--- config.mk ---
export PLATFORM = asap7
export DESIGN_NAME = debounce_enable
export DESIGN_NICKNAME = d
export VERILOG_FILES = /design/src/rtl/debounce_enable.sv
export SDC_FILE = /design/constraint.sdc
export NUM_CORES = 1
export LEC_CHECK = 0
export ABC_CLOCK_PERIOD_IN_PS = 465
export BUFFER_PORTS_ARGS = -buffer_cell BUFx3_ASAP7_75t_R
export CORE_AREA = 1 1 8.6 8.8
export CORNER = WC
export DETAILED_ROUTE_END_ITERATION = 12
export DIE_AREA = 0 0 9.6 9.8
export PLACE_DENSITY = 0.75
export SYNTH_ARGS = -nofsm -noshare
export SYNTH_HDL_FRONTEND = slang
export SYNTH_SLANG_ARGS = --single-unit
--- constraint.sdc ---
# times in ps, capacitances in fF
create_clock -name clk -period 465 [get_ports clk]
set_input_delay 69.75 -clock clk [delete_from_list [all_inputs] [get_ports clk]]
set_output_delay 69.75 -clock clk [all_outputs]
set_load 0.5 [all_outputs]
--- src/rtl/debounce_enable.sv ---
// debounce_enable
//    Conditions a raw push-button and raw slide switches for the D latch and
//    register stages. The button and switches are each synchronised through
//    two flops, the button is debounced by a counter-driven FSM, and the
//    switch word is captured at the moment a press is accepted.
//
//    Optional feature macro: AUTOREPEAT_EN
//       defined   : while the button stays held, en_pulse repeats every
//                   REPEAT_CYCLES+1 cycles and data_q is re-captured each time.
//       undefined : exactly one en_pulse per accepted press.
//
//    Ports
//       clk       in   1      system clock, rising edge
//       rst_n     in   1      asynchronous active-low reset
//       btn_in    in   1      raw button (asynchronous, bouncy)
//       data_in   in   WIDTH  raw switches (asynchronous)
//       en_level  out  1      debounced button level, drives latch E
//       en_pulse  out  1      one-cycle strobe per accepted press / repeat
//       data_q    out  WIDTH  switch word captured at acceptance, drives latch D
//       busy      out  1      high while qualifying an edge
//
//    state     | meaning
//    ----------+------------------------------------------------------------
//    IDLE      | button released and debounced, waiting for a high sample
//    ARMING    | button seen high, counting stable high samples
//    HELD      | press accepted, en_level high
//    RELEASING | button seen low while held, counting stable low samples

module debounce_enable #(
   parameter int WIDTH           = 8,
   parameter int DEBOUNCE_CYCLES = 500000,
   parameter int REPEAT_CYCLES   = 25000000
) (
   input  logic             clk,
   input  logic             rst_n,
   input  logic             btn_in,
   input  logic [WIDTH-1:0] data_in,
   output logic             en_level,
   output logic             en_pulse,
   output logic [WIDTH-1:0] data_q,
   output logic             busy
);

   localparam int            CW      = $clog2(DEBOUNCE_CYCLES + 1);
   localparam logic [CW-1:0] CNT_MAX = CW'(DEBOUNCE_CYCLES);
   localparam logic [CW-1:0] CNT_ONE = CW'(1);

   typedef enum logic [1:0] {
      IDLE      = 2'd0,
      ARMING    = 2'd1,
      HELD      = 2'd2,
      RELEASING = 2'd3
   } state_t;

   logic             btn_m;
   logic             btn_s;
   logic [WIDTH-1:0] data_m;
   logic [WIDTH-1:0] data_s;

   state_t           state;
   state_t           state_nx;
   logic [CW-1:0]    cnt;
   logic [CW-1:0]    cnt_nx;
   logic             en_level_nx;
   logic             en_pulse_nx;
   logic [WIDTH-1:0] data_q_nx;

   // Two-flop synchronisers; the FSM only ever looks at btn_s / data_s.
   always_ff @(posedge clk or negedge rst_n) begin
      if (!rst_n) begin
         btn_m  <= 1'b0;
         btn_s  <= 1'b0;
         data_m <= '0;
         data_s <= '0;
      end else begin
         btn_m  <= btn_in;
         btn_s  <= btn_m;
         data_m <= data_in;
         data_s <= data_m;
      end
   end

`ifdef AUTOREPEAT_EN
   localparam int            RW      = $clog2(REPEAT_CYCLES + 1);
   localparam logic [RW-1:0] RPT_MAX = RW'(REPEAT_CYCLES);
   localparam logic [RW-1:0] RPT_ONE = RW'(1);

   logic [RW-1:0] rcnt;
   logic [RW-1:0] rcnt_nx;

   always_ff @(posedge clk or negedge rst_n) begin
      if (!rst_n) begin
         rcnt <= '0;
      end else begin
         rcnt <= rcnt_nx;
      end
   end
`else
   // REPEAT_CYCLES only matters to the auto-repeat build; referenced here so
   // the parameter list stays identical between builds.
   if (REPEAT_CYCLES < 1) begin : g_repeat_unused
   end
`endif

   always_ff @(posedge clk or negedge rst_n) begin
      if (!rst_n) begin
         state    <= IDLE;
         cnt      <= '0;
         en_level <= 1'b0;
         en_pulse <= 1'b0;
         data_q   <= '0;
      end else begin
         state    <= state_nx;
         cnt      <= cnt_nx;
         en_level <= en_level_nx;
         en_pulse <= en_pulse_nx;
         data_q   <= data_q_nx;
      end
   end

   always_comb begin
      state_nx    = state;
      cnt_nx      = cnt;
      en_level_nx = en_level;
      en_pulse_nx = 1'b0;
      data_q_nx   = data_q;
`ifdef AUTOREPEAT_EN
      rcnt_nx     = rcnt;
`endif

      unique case (state)
         IDLE: begin
            if (btn_s) begin
               state_nx = ARMING;
               cnt_nx   = CNT_ONE;
            end else begin
               cnt_nx   = '0;
            end
         end

         ARMING: begin
            if (!btn_s) begin
               state_nx = IDLE;
               cnt_nx   = '0;
            end else if (cnt == CNT_MAX) begin
               state_nx    = HELD;
               cnt_nx      = '0;
               data_q_nx   = data_s;
               en_level_nx = 1'b1;
               en_pulse_nx = 1'b1;
`ifdef AUTOREPEAT_EN
               rcnt_nx     = '0;
`endif
            end else begin
               // Saturating increment: the counter must never wrap.
               cnt_nx = (cnt == CNT_MAX) ? cnt : cnt + CNT_ONE;
            end
         end

         HELD: begin
            if (!btn_s) begin
               state_nx = RELEASING;
               cnt_nx   = CNT_ONE;
`ifdef AUTOREPEAT_EN
               rcnt_nx  = '0;
`endif
            end else begin
`ifdef AUTOREPEAT_EN
               if (rcnt == RPT_MAX) begin
                  en_pulse_nx = 1'b1;
                  data_q_nx   = data_s;
                  rcnt_nx     = '0;
               end else begin
                  rcnt_nx     = rcnt + RPT_ONE;
               end
`endif
            end
         end

         RELEASING: begin
`ifdef AUTOREPEAT_EN
            rcnt_nx = '0;
`endif
            if (btn_s) begin
               // Release bounce: back to HELD silently, no pulse, no capture.
               state_nx = HELD;
               cnt_nx   = '0;
            end else if (cnt == CNT_MAX) begin
               state_nx    = IDLE;
               cnt_nx      = '0;
               en_level_nx = 1'b0;
            end else begin
               cnt_nx = (cnt == CNT_MAX) ? cnt : cnt + CNT_ONE;
            end
         end

         default: begin
            state_nx = IDLE;
            cnt_nx   = '0;
         end
      endcase
   end

   assign busy = (state == ARMING) || (state == RELEASING);

endmodule

==> results of run 1 <==
==> state kept, by name, indices dropped and copies added, names as in the netlist <==
| signal | count |
|---|---|
| cnt | 19 |
| data_m | 8 |
| data_q | 8 |
| data_s | 8 |
| state | 2 |
| btn_m | 1 |
| btn_s | 1 |
| en_level | 1 |
| en_pulse | 1 |
==> area by class of cell <==
| class | count | area [sq um] |
|---|---|---|
| clock inverter | 2 | 0.190 |
| tie | 49 | 2.14 |
| timing repair buffer | 50 | 3.97 |
| clock buffer | 5 | 0.365 |
| inverter | 26 | 1.14 |
| multi-input combinational | 103 | 10.1 |
| tap | 56 | 1.63 |
| fill | 305 | 19.0 |
| sequential | 49 | 18.6 |
==> report_power, final <==
group	switching [mW]	internal, mW	total (mW)
clock network	0.0312	0.0109	0.0421
registers	0.00139	0.0644	0.0658
logic	0.00651	0.00433	0.0111
total	0.0391	0.0796	0.119
==> cells in the mapped netlist (all sizes together) <==
master,instances
DFFASRHQN,49
INV,26
AND3,14
NAND2,14
AND2,13
OR3,13
OR4,13
AOI21,9
BUF,8
NOR2,5
OAI21,5
AO21,4
OA211,3
OR2,3
XNOR2,3
XOR2,2
OA21,1
OR5,1
TIEHI,1
==> cells by family (layout without fill, tap and decap cells) <==
group	after synthesis	after routing	share of synthesized area, %
buffers and inverters	34	83	6.37
other	1	49	0.143
xor gates and xnor gates	5	5	2.61
AOI/OAI and AO/OA	22	22	7.93
DFF	49	49	60.5
and+or+nand+nor	76	76	22.4
==> final timing paths <==
check / startpoint / endpoint / cells after the start
min in group clk: data_in[0] / data_m[0]$_DFF_PN0_ / 3
max reg2reg: cnt[0]$_DFFE_PN0P_ / cnt[10]$_DFFE_PN0P_ / 5
max in group asynchronous: rst_n / state[0]$_DFFE_PN0P_ / 1
max: cnt[0]$_DFFE_PN0P_ / cnt[10]$_DFFE_PN0P_ / 5
min reg2reg: data_s[7]$_DFF_PN0_ / data_q[7]$_DFFE_PN0P_ / 1
min: rst_n / data_m[4]$_DFF_PN0_ / 1
==> worst max-delay path, delay by kind of cell, from the launching register on <==
family,cells,cell delay (ps)
xor gates and xnor gates,1,55
DFF,1,131
AOI/OAI and AO/OA,1,67
and+or+nand+nor,3,170
==> what timing repair did <==
item | 4_1_cts | 5_1_grt
setup endpoints to repair | 0 | 2
setup buffers | 0 | 0
hold endpoints to repair | 9 | 0
gates resized for setup | 0 | 1
hold buffers | 18 | 0
==> stage by stage <==
| step | setup slack [ps] | cell area [sq um] |
|---|---|---|
| after floorplan | 18.4 | 32.8 |
| after global placement | 26.5 | 36.3 |
| after detailed placement | 22.0 | 36.3 |
| after CTS | 12.5 | 38.1 |
| after global routing | 8.06 | 38.1 |
| final | 14.6 | 38.1 |
==> layer usage <==
metal | routed length, um | up-vias | track usage (%)
M4 | 40 | 16 | 2.64
M6 | 0 | 0 | 0
M2 | 156 | 1073 | 14.2
M7 | 0 | - | 0
M3 | 255 | 108 | 14.1
M5 | 10 | 0 | 2.10
M1 | - | 750 | -
==> run_results.csv, run 1 <==
group,metric,value,unit
placement,place.gp.congestion,0.520,
synth,synth_area_leader_cell,"DFFASRHQNx1",
placement,detailed_place_hpwl,329,um
drt,detail_route.iter0.violations,50,
power,vdd_ir_drop_max,1140,uV
power,power_density,3120,mW/mm^2
grt,aggregate_global_routing_overflow,0,
drt,detailroute.via_count,1947,
sta,timing.final.setup_violations,0,
grt,groute.usage.overall,6.76,%
synth,synth_seq_area_share,60.5,%
synth,syn-instance-count,187,
sta,tightestPinTransition,214,ps
setup_path,critical_path.startpoint_type,"flop",
synth,number_of_synthesis_warnings,1,
synth,synth_largest_type_area_fraction,60.5,%
layout,final_cell_mix,"DFFASRHQNx1 (49), TIEHIx1 (49), BUFx2 (33)",
drt,drt_pass1_iterations,3,
placement,port_buffers,21,
drt,drt.antenna.violating_nets,0,
job,drv.max_cap_violation_count,0,
sta,final.hold.worst_slack,9.73,ps
synth,synth_seq_cells,49,
drt,drcViolationCount,0,
layout,fin_nets,295,
die,die_w,9.60,um
layout,utilization,66.7,%
layout,num_antenna_cells,0,
cts,clk_pin_slew,67,ps
cts,clk_root_buffer_cell,"BUFx2",
die,fp.dieH,9.80,um
sta,finalHoldViolations,0,
die,std_cell_rows,28,
sta,setup_repair_after_global_routing_missed_its_margin,"false",
placement,dp.cells,315,
synth,synth_area_leaders,"DFFASRHQNx1 (61%), OR4x1 (4.3%), AND3x1 (4.0%)",
setup_path,critical_path.most_common_cell,"OR4x1",
cts,clock_tree.buffer_depth,2,
sta,final.setup.tns,0,ps
die,pin_count,22,
layout,layoutNonFillerInstCount,340,
synth,postSynthAreaPerCell,0.164,sq um
setup_path,worstPathMaxFanout,10,
drt,detail_route.vias_per_cell,5.73,
drt,detail_route.wirelength,464,um
setup_path,critical-path-slowest-cell,"DFFASRHQNx1",
setup_path,endpoint_kind,"flop",
setup_path,cpPeakStageDelay,131,ps
layout,syn_to_final_growth,24.3,%
status,run_status,"finished, final reports clean",
cts,h-tree-depth,2,
synth,synthesis.area,30.7,sq um
die,design.die.area,94.1,sq um
sta,fmax,2220,MHz
die,fp.coreArea,57.2,sq um
cts,numClockSinks,49,
sta,min_period,450,ps
layout,layout-drive-gt1-share,29.6,%
power,post-layout-total-power,0.119,mW
grt,grt_first_pass_wirelength,810,um
grt,first_global_vias,1903,
power,leakagePower,368,nW
die,initial_core_util,53.7,%
min_path,worst_hold_path_type,"in -> async",
cts,clock_latency_of_the_later_clocked_register_in_the_worst_skew_pair,85,ps
setup_path,worst-endpoint-required,525,ps
cts,cts_made_buffers,5,
sta,slew-limit-headroom,33.0,%
setup_path,regToRegSetupSlack,15,ps
grt,grt_max_degree,50,
setup_path,cp_data_arrival_time,510,ps
setup_path,worst_path_cell_trace,"OR4x1 > AO21x1 > OR4x1 > XOR2x2 > AND2x2",
synth,post_synthesis_cell_type_count,22,
sta,report.final.slew_viol_count,0,
setup_path,worstSetupPathType,"reg -> reg",
cts,cts_tree,"done",
sta,fin_worst_skew,8.88,ps
sta,final_min_period_over_clock_period,96.9,%
drt,routedWlPerCell,1.36,um
No activity file was read; power rests on OpenSTA's default activity.
==> inputs of run 2 (changes only) <==
ABC_CLOCK_PERIOD_IN_PS = 500   (was 465)
clock period = 500 ps   (was 465 ps; I/O delays follow)
==> run_results.csv, run 2 (synthesis gave the netlist of run 1 again) <==
group,metric,value,unit
sta,final_min_period_over_clock_period,96.0,%
layout,largest_register_ffs,19,
power,power_density,2910,mW/mm^2
die,design.die.area,94.1,sq um
placement,port_buffers,21,
sta,min_period,480,ps
placement,place.gp.congestion,0.517,
layout,syn_to_final_growth,23.2,%
setup_path,worst_path_cell_trace,"OR3x1 > OR4x1 > OR3x2 > AO21x1 > BUFx2 > AND2x2",
layout,layout.filler_cells,300,
die,die_w,9.60,um
die,fp.coreArea,57.2,sq um
sta,postLayoutSetupSlackWorst,20.2,ps
die,fp.dieH,9.80,um
die,std_cell_rows,28,
sta,timing.final.setup_violations,0,
drt,drt.antenna.violating_nets,0,
drt,detail_route.wirelength,474,um
cts,clk_pin_slew,70,ps
drt,drt_pass1_iterations,4,
placement,detailed_place_hpwl,341,um
sta,setup_repair_after_global_routing_missed_its_margin,"false",
drt,routedWlPerCell,1.41,um
grt,first_global_vias,1797,
grt,aggregate_global_routing_overflow,0,
sta,final.setup.tns,0,ps
layout,num_antenna_cells,0,
setup_path,worstRegToRegCells,6,
power,post-layout-total-power,0.110,mW
sta,tightestPinTransition,213,ps
setup_path,worst-endpoint-required,582,ps
layout,layout-drive-gt1-share,28.2,%
drt,detail_route.iter0.violations,52,
setup_path,cpPeakStageDelay,115,ps
setup_path,regToRegSetupSlack,20,ps
setup_path,timing.rr.end,"cnt[9]$_DFFE_PN0P_",
drt,detailroute.via_count,1901,
cts,clk_root_buffer_cell,"BUFx2",
drt,wl_m3,257,um
die,initial_core_util,53.7,%
setup_path,worstPathMaxFanout,10,
grt,grt_max_degree,50,
sta,slew-limit-headroom,33.3,%
job,drv.max_cap_violation_count,0,
setup_path,endpoint_kind,"flop",
cts,clock_tree.buffer_depth,2,
sta,finalHoldViolations,0,
layout,top_register,"cnt",
cts,cts_made_buffers,5,
grt,grt_first_pass_wirelength,797,um
die,pin_count,22,
cts,h-tree-depth,2,
power,leakagePower,361,nW
grt,groute.usage.overall,6.70,%
sta,report.final.slew_viol_count,0,
setup_path,launch_point_of_the_critical_path,"cnt[18]$_DFFE_PN0P_",
setup_path,worstSetupPathType,"reg -> reg",
layout,fin_nets,291,
cts,numClockSinks,49,
setup_path,critical-path-slowest-cell,"DFFASRHQNx1",
drt,detail_route.vias_per_cell,5.66,
min_path,worst_hold_path_type,"in -> async",
setup_path,cp_data_arrival_time,562,ps
setup_path,setup.worst_path.end,"cnt[9]$_DFFE_PN0P_",
status,run_status,"finished, final reports clean",
setup_path,critical_path.startpoint_type,"flop",
sta,final.hold.worst_slack,13.2,ps
setup_path,r2r-start,"cnt[18]$_DFFE_PN0P_",
placement,place_ws,21.2,ps
sta,fin_worst_skew,11.0,ps
drt,drt-m2-wl,164,um
cts,clock_latency_of_the_later_clocked_register_in_the_worst_skew_pair,85,ps
drt,m4_wirelength,35,um
drt,drcViolationCount,0,
cts,cts_tree,"done",
sta,fmax,2080,MHz
layout,final_cell_mix,"DFFASRHQNx1 (49), TIEHIx1 (49), BUFx2 (30)",
power,vdd_ir_drop_max,1240,uV
run 2: layer usage:
layer / vias up / global-route usage [%] / share of wire [%]
M1: 742 / - / -
M2: 1037 / 14.0 / 35
M3: 101 / 14.2 / 54
M4: 21 / 2.24 / 7.4
M5: 0 / 2.27 / 3.6
M6: 0 / 0 / 0
M7: - / 0 / 0
run 2: timing repair:
| action | CTS | global route |
|---|---|---|
| resized for setup | 0 | 0 |
| hold buffers | 18 | 0 |
| endpoints found under the hold margin | 9 | 0 |
| endpoints found under the setup margin | 0 | 2 |
| setup buffers | 0 | 2 |
run 2: power breakdown:
group	leakage [nW]	switching, mW	internal [mW]
clock network	7.90	0.0285	0.0101
logic	251	0.00603	0.00382
registers	102	0.00136	0.0598
total	361	0.0359	0.0738
run 2: worst max-delay path: cells and delay by family, from the launching register on:
family / cells / cell delay, ps
flops: 1 / 115
buf+inv: 1 / 63
compound gates: 1 / 69
simple gates: 4 / 228
run 2: through the flow:
step	instances	util, %	instance area, sq um
2_1_floorplan	235	-	32.8
3_3_place_gp	309	62.7	35.8
3_5_place_dp	309	62.7	35.8
4_1_cts	334	65.9	37.7
5_1_grt	336	66.2	37.8
6_report	336	66.2	37.8
run 2: cell type report:
cell class              instances  area (sq um)  share of cell area (%)
well taps                      56          1.63                    4.32
tie cells                      49          2.14                    5.67
inverters                      26          1.14                    3.01
flip-flops and latches         49          18.6                    49.1
multi-input cells             103          10.1                    26.8
clock inverters                 2         0.190                   0.501
repair buffers                 46          3.66                    9.68
clock buffers                   5         0.365                   0.964
run 2: how the worst min path moves through the flow:
stage | end | slack [ps] | depth (start not counted)
finish | data_m[3]$_DFF_PN0_ | 13 | 1
detailed placement | data_s[7]$_DFF_PN0_ | 68 | 1
global placement | data_s[7]$_DFF_PN0_ | 68 | 1
floorplan | btn_m$_DFF_PN0_ | 47 | 0
global route | data_q[3]$_DFFE_PN0P_ | 14 | 1
CTS | data_m[3]$_DFF_PN0_ | 16 | 1
==> inputs of run 3 (changes only) <==
RECOVER_POWER = 100   (was not set)
==> run_results.csv, run 3 (synthesis gave the netlist of run 1 again) <==
group,metric,value,unit
cts,clk_root_buffer_cell,"BUFx2",
cts,clock_latency_of_the_later_clocked_register_in_the_worst_skew_pair,85,ps
min_path,worstHoldEndpoint,"data_m[3]$_DFF_PN0_",
sta,fmax,2080,MHz
die,initial_core_util,53.7,%
drt,wl_m3,257,um
setup_path,endpoint_kind,"flop",
cts,cts_made_buffers,5,
power,vdd_ir_drop_max,1240,uV
drt,m4_wirelength,35,um
layout,area.sequential,18.6,sq um
min_path,holdCritStartpoint,"data_in[3]",
cts,numClockSinks,49,
layout,num_antenna_cells,0,
layout,final_cell_mix,"BUFx2 (51), DFFASRHQNx1 (49), TIEHIx1 (49)",
layout,mostFrequentLayoutCell,"BUFx2",
power,combinationalPowerShare,8.8,%
layout,layout-drive-gt1-share,28.2,%
power,power_density,2920,mW/mm^2
die,fp.coreArea,57.2,sq um
sta,final.setup.tns,0,ps
layout,top_register,"cnt",
drt,drt.antenna.violating_nets,0,
sta,fin_worst_skew,11.0,ps
placement,place.gp.congestion,0.517,
placement,port_buffers,21,
grt,groute.usage.overall,6.70,%
drt,routedWlPerCell,1.41,um
layout,largest_register_ffs,19,
cts,h-tree-depth,2,
power,leakagePower,345,nW
layout,multi_input_area,10.1,sq um
setup_path,regToRegSetupSlack,20,ps
power,p_sw,0.0359,mW
drt,drt_pass1_iterations,4,
status,run_status,"finished, final reports clean",
setup_path,critical_path.startpoint_type,"flop",
cts,clock_tree.buffer_depth,2,
die,fp.dieH,9.80,um
layout,fin_nets,291,
setup_path,r2r-start,"cnt[18]$_DFFE_PN0P_",
power,power_report.internal_total,0.0734,mW
layout,syn_to_final_growth,22.2,%
drt,drt-m2-wl,164,um
power,clock_power_share,35.3,%
min_path,worst_hold_path_type,"in -> reg",
grt,first_global_vias,1797,
sta,tightestPinTransition,312,ps
setup_path,worst-endpoint-required,582,ps
job,drv.max_cap_violation_count,0,
grt,grt_max_degree,50,
drt,drcViolationCount,0,
sta,final_min_period_over_clock_period,96.0,%
grt,aggregate_global_routing_overflow,0,
cts,clk_pin_slew,70,ps
sta,min_period,480,ps
power,power.sequential.fraction,55.9,%
drt,detail_route.wirelength,474,um
die,pin_count,22,
min_path,holdPathStages,3,
drt,detail_route.vias_per_cell,5.65,
layout,layoutNonFillerInstCount,336,
cts,cts_tree,"done",
sta,finalHoldViolations,0,
die,design.die.area,94.1,sq um
placement,dp.cells,309,
setup_path,cp_data_arrival_time,562,ps
die,std_cell_rows,28,
sta,report.final.slew_viol_count,0,
setup_path,worstPathMaxFanout,10,
grt,grt_first_pass_wirelength,797,um
layout,layout.filler_cells,311,
sta,slew-limit-headroom,2.59,%
power,p_sw_share,32.7,%
setup_path,worstRegToRegCells,6,
die,die_w,9.60,um
sta,timing.final.setup_violations,0,
sta,setup_repair_after_global_routing_missed_its_margin,"false",
drt,detail_route.iter0.violations,53,
placement,detailed_place_hpwl,341,um
drt,detailroute.via_count,1898,
setup_path,timing.rr.end,"cnt[9]$_DFFE_PN0P_",
setup_path,worstSetupPathType,"reg -> reg",
-- run 3: cell count changes in the layout (fill, tap and decap cells not counted) --
cell and delta:
BUFx2 +21, BUFx3 -21
-- run 3: how the worst max path moves through the flow --
stage                                    from             endpoint  slack (ps)  depth (start not counted)
after global placement    cnt[13]$_DFFE_PN0P_   cnt[4]$_DFFE_PN0P_          33                          6
final                     cnt[18]$_DFFE_PN0P_   cnt[9]$_DFFE_PN0P_          20                          6
after detailed placement  cnt[13]$_DFFE_PN0P_   cnt[9]$_DFFE_PN0P_          21                          6
after floorplan           cnt[15]$_DFFE_PN0P_  cnt[17]$_DFFE_PN0P_          53                          7
after global routing      cnt[18]$_DFFE_PN0P_   cnt[4]$_DFFE_PN0P_           5                          6
after CTS                 cnt[13]$_DFFE_PN0P_   cnt[9]$_DFFE_PN0P_          10                          6
-- run 3: power by group through the flow --
| stage | combinational (mW) | clock, mW | sequential, mW |
|---|---|---|---|
| final | 0.00966 | 0.0387 | 0.0613 |
| after global routing | 0.0103 | 0.0417 | 0.0615 |
| after CTS | 0.00995 | 0.0392 | 0.0613 |
| after detailed placement | 0.00811 | 0 | 0.0632 |
| after global placement | 0.00800 | 0 | 0.0632 |
| after floorplan | 0.00556 | 0 | 0.0628 |
-- run 3: metrics by stage --
step | hold WS [ps] | worst slack [ps] | instance area, sq um | util, % | power (mW)
detailed placement | 68.4 | 21.2 | 35.8 | 62.7 | 0.0713
global route | 20.9 | 4.84 | 37.5 | 65.6 | 0.114
floorplan | 46.8 | 53.4 | 32.8 | - | 0.0684
finish | 28.2 | 20.2 | 37.5 | 65.6 | 0.110
CTS | 16.4 | 9.74 | 37.7 | 65.9 | 0.110
global placement | 67.5 | 33.5 | 35.8 | 62.7 | 0.0712
-- run 3: per-layer routing --
| layer | GRT usage (%) | vias to the layer above | share of wire (%) |
|---|---|---|---|
| M1 | - | 742 | - |
| M3 | 14.2 | 102 | 54 |
| M5 | 2.27 | 0 | 3.6 |
| M4 | 2.24 | 21 | 7.4 |
| M6 | 0 | 0 | 0 |
| M2 | 14.0 | 1033 | 35 |
| M7 | 0 | - | 0 |
-- run 3: final cells by class --
class / instances / share of cell area, %
flip-flops and latches: 49 / 49.5
multi-input cells: 103 / 27.0
repair buffers: 46 / 8.94
tie cells: 49 / 5.71
well taps: 56 / 4.35
inverters: 26 / 3.03
clock buffers: 5 / 0.972
clock inverters: 2 / 0.505
-- run 3: what timing repair did --
item / CTS / global route
gates resized for setup: 0 / 0
hold buffers: 18 / 0
endpoints found under the hold margin: 9 / 0
endpoints found under the setup margin: 0 / 2
setup buffers: 0 / 2
-- run 3: worst max-delay path, stage by stage (launching register included) --
cell and delay [ps]:
DFFASRHQNx1 114, OR3x1 55, OR4x1 64, OR3x2 70, AO21x1 69, BUFx2 63, AND2x2 40
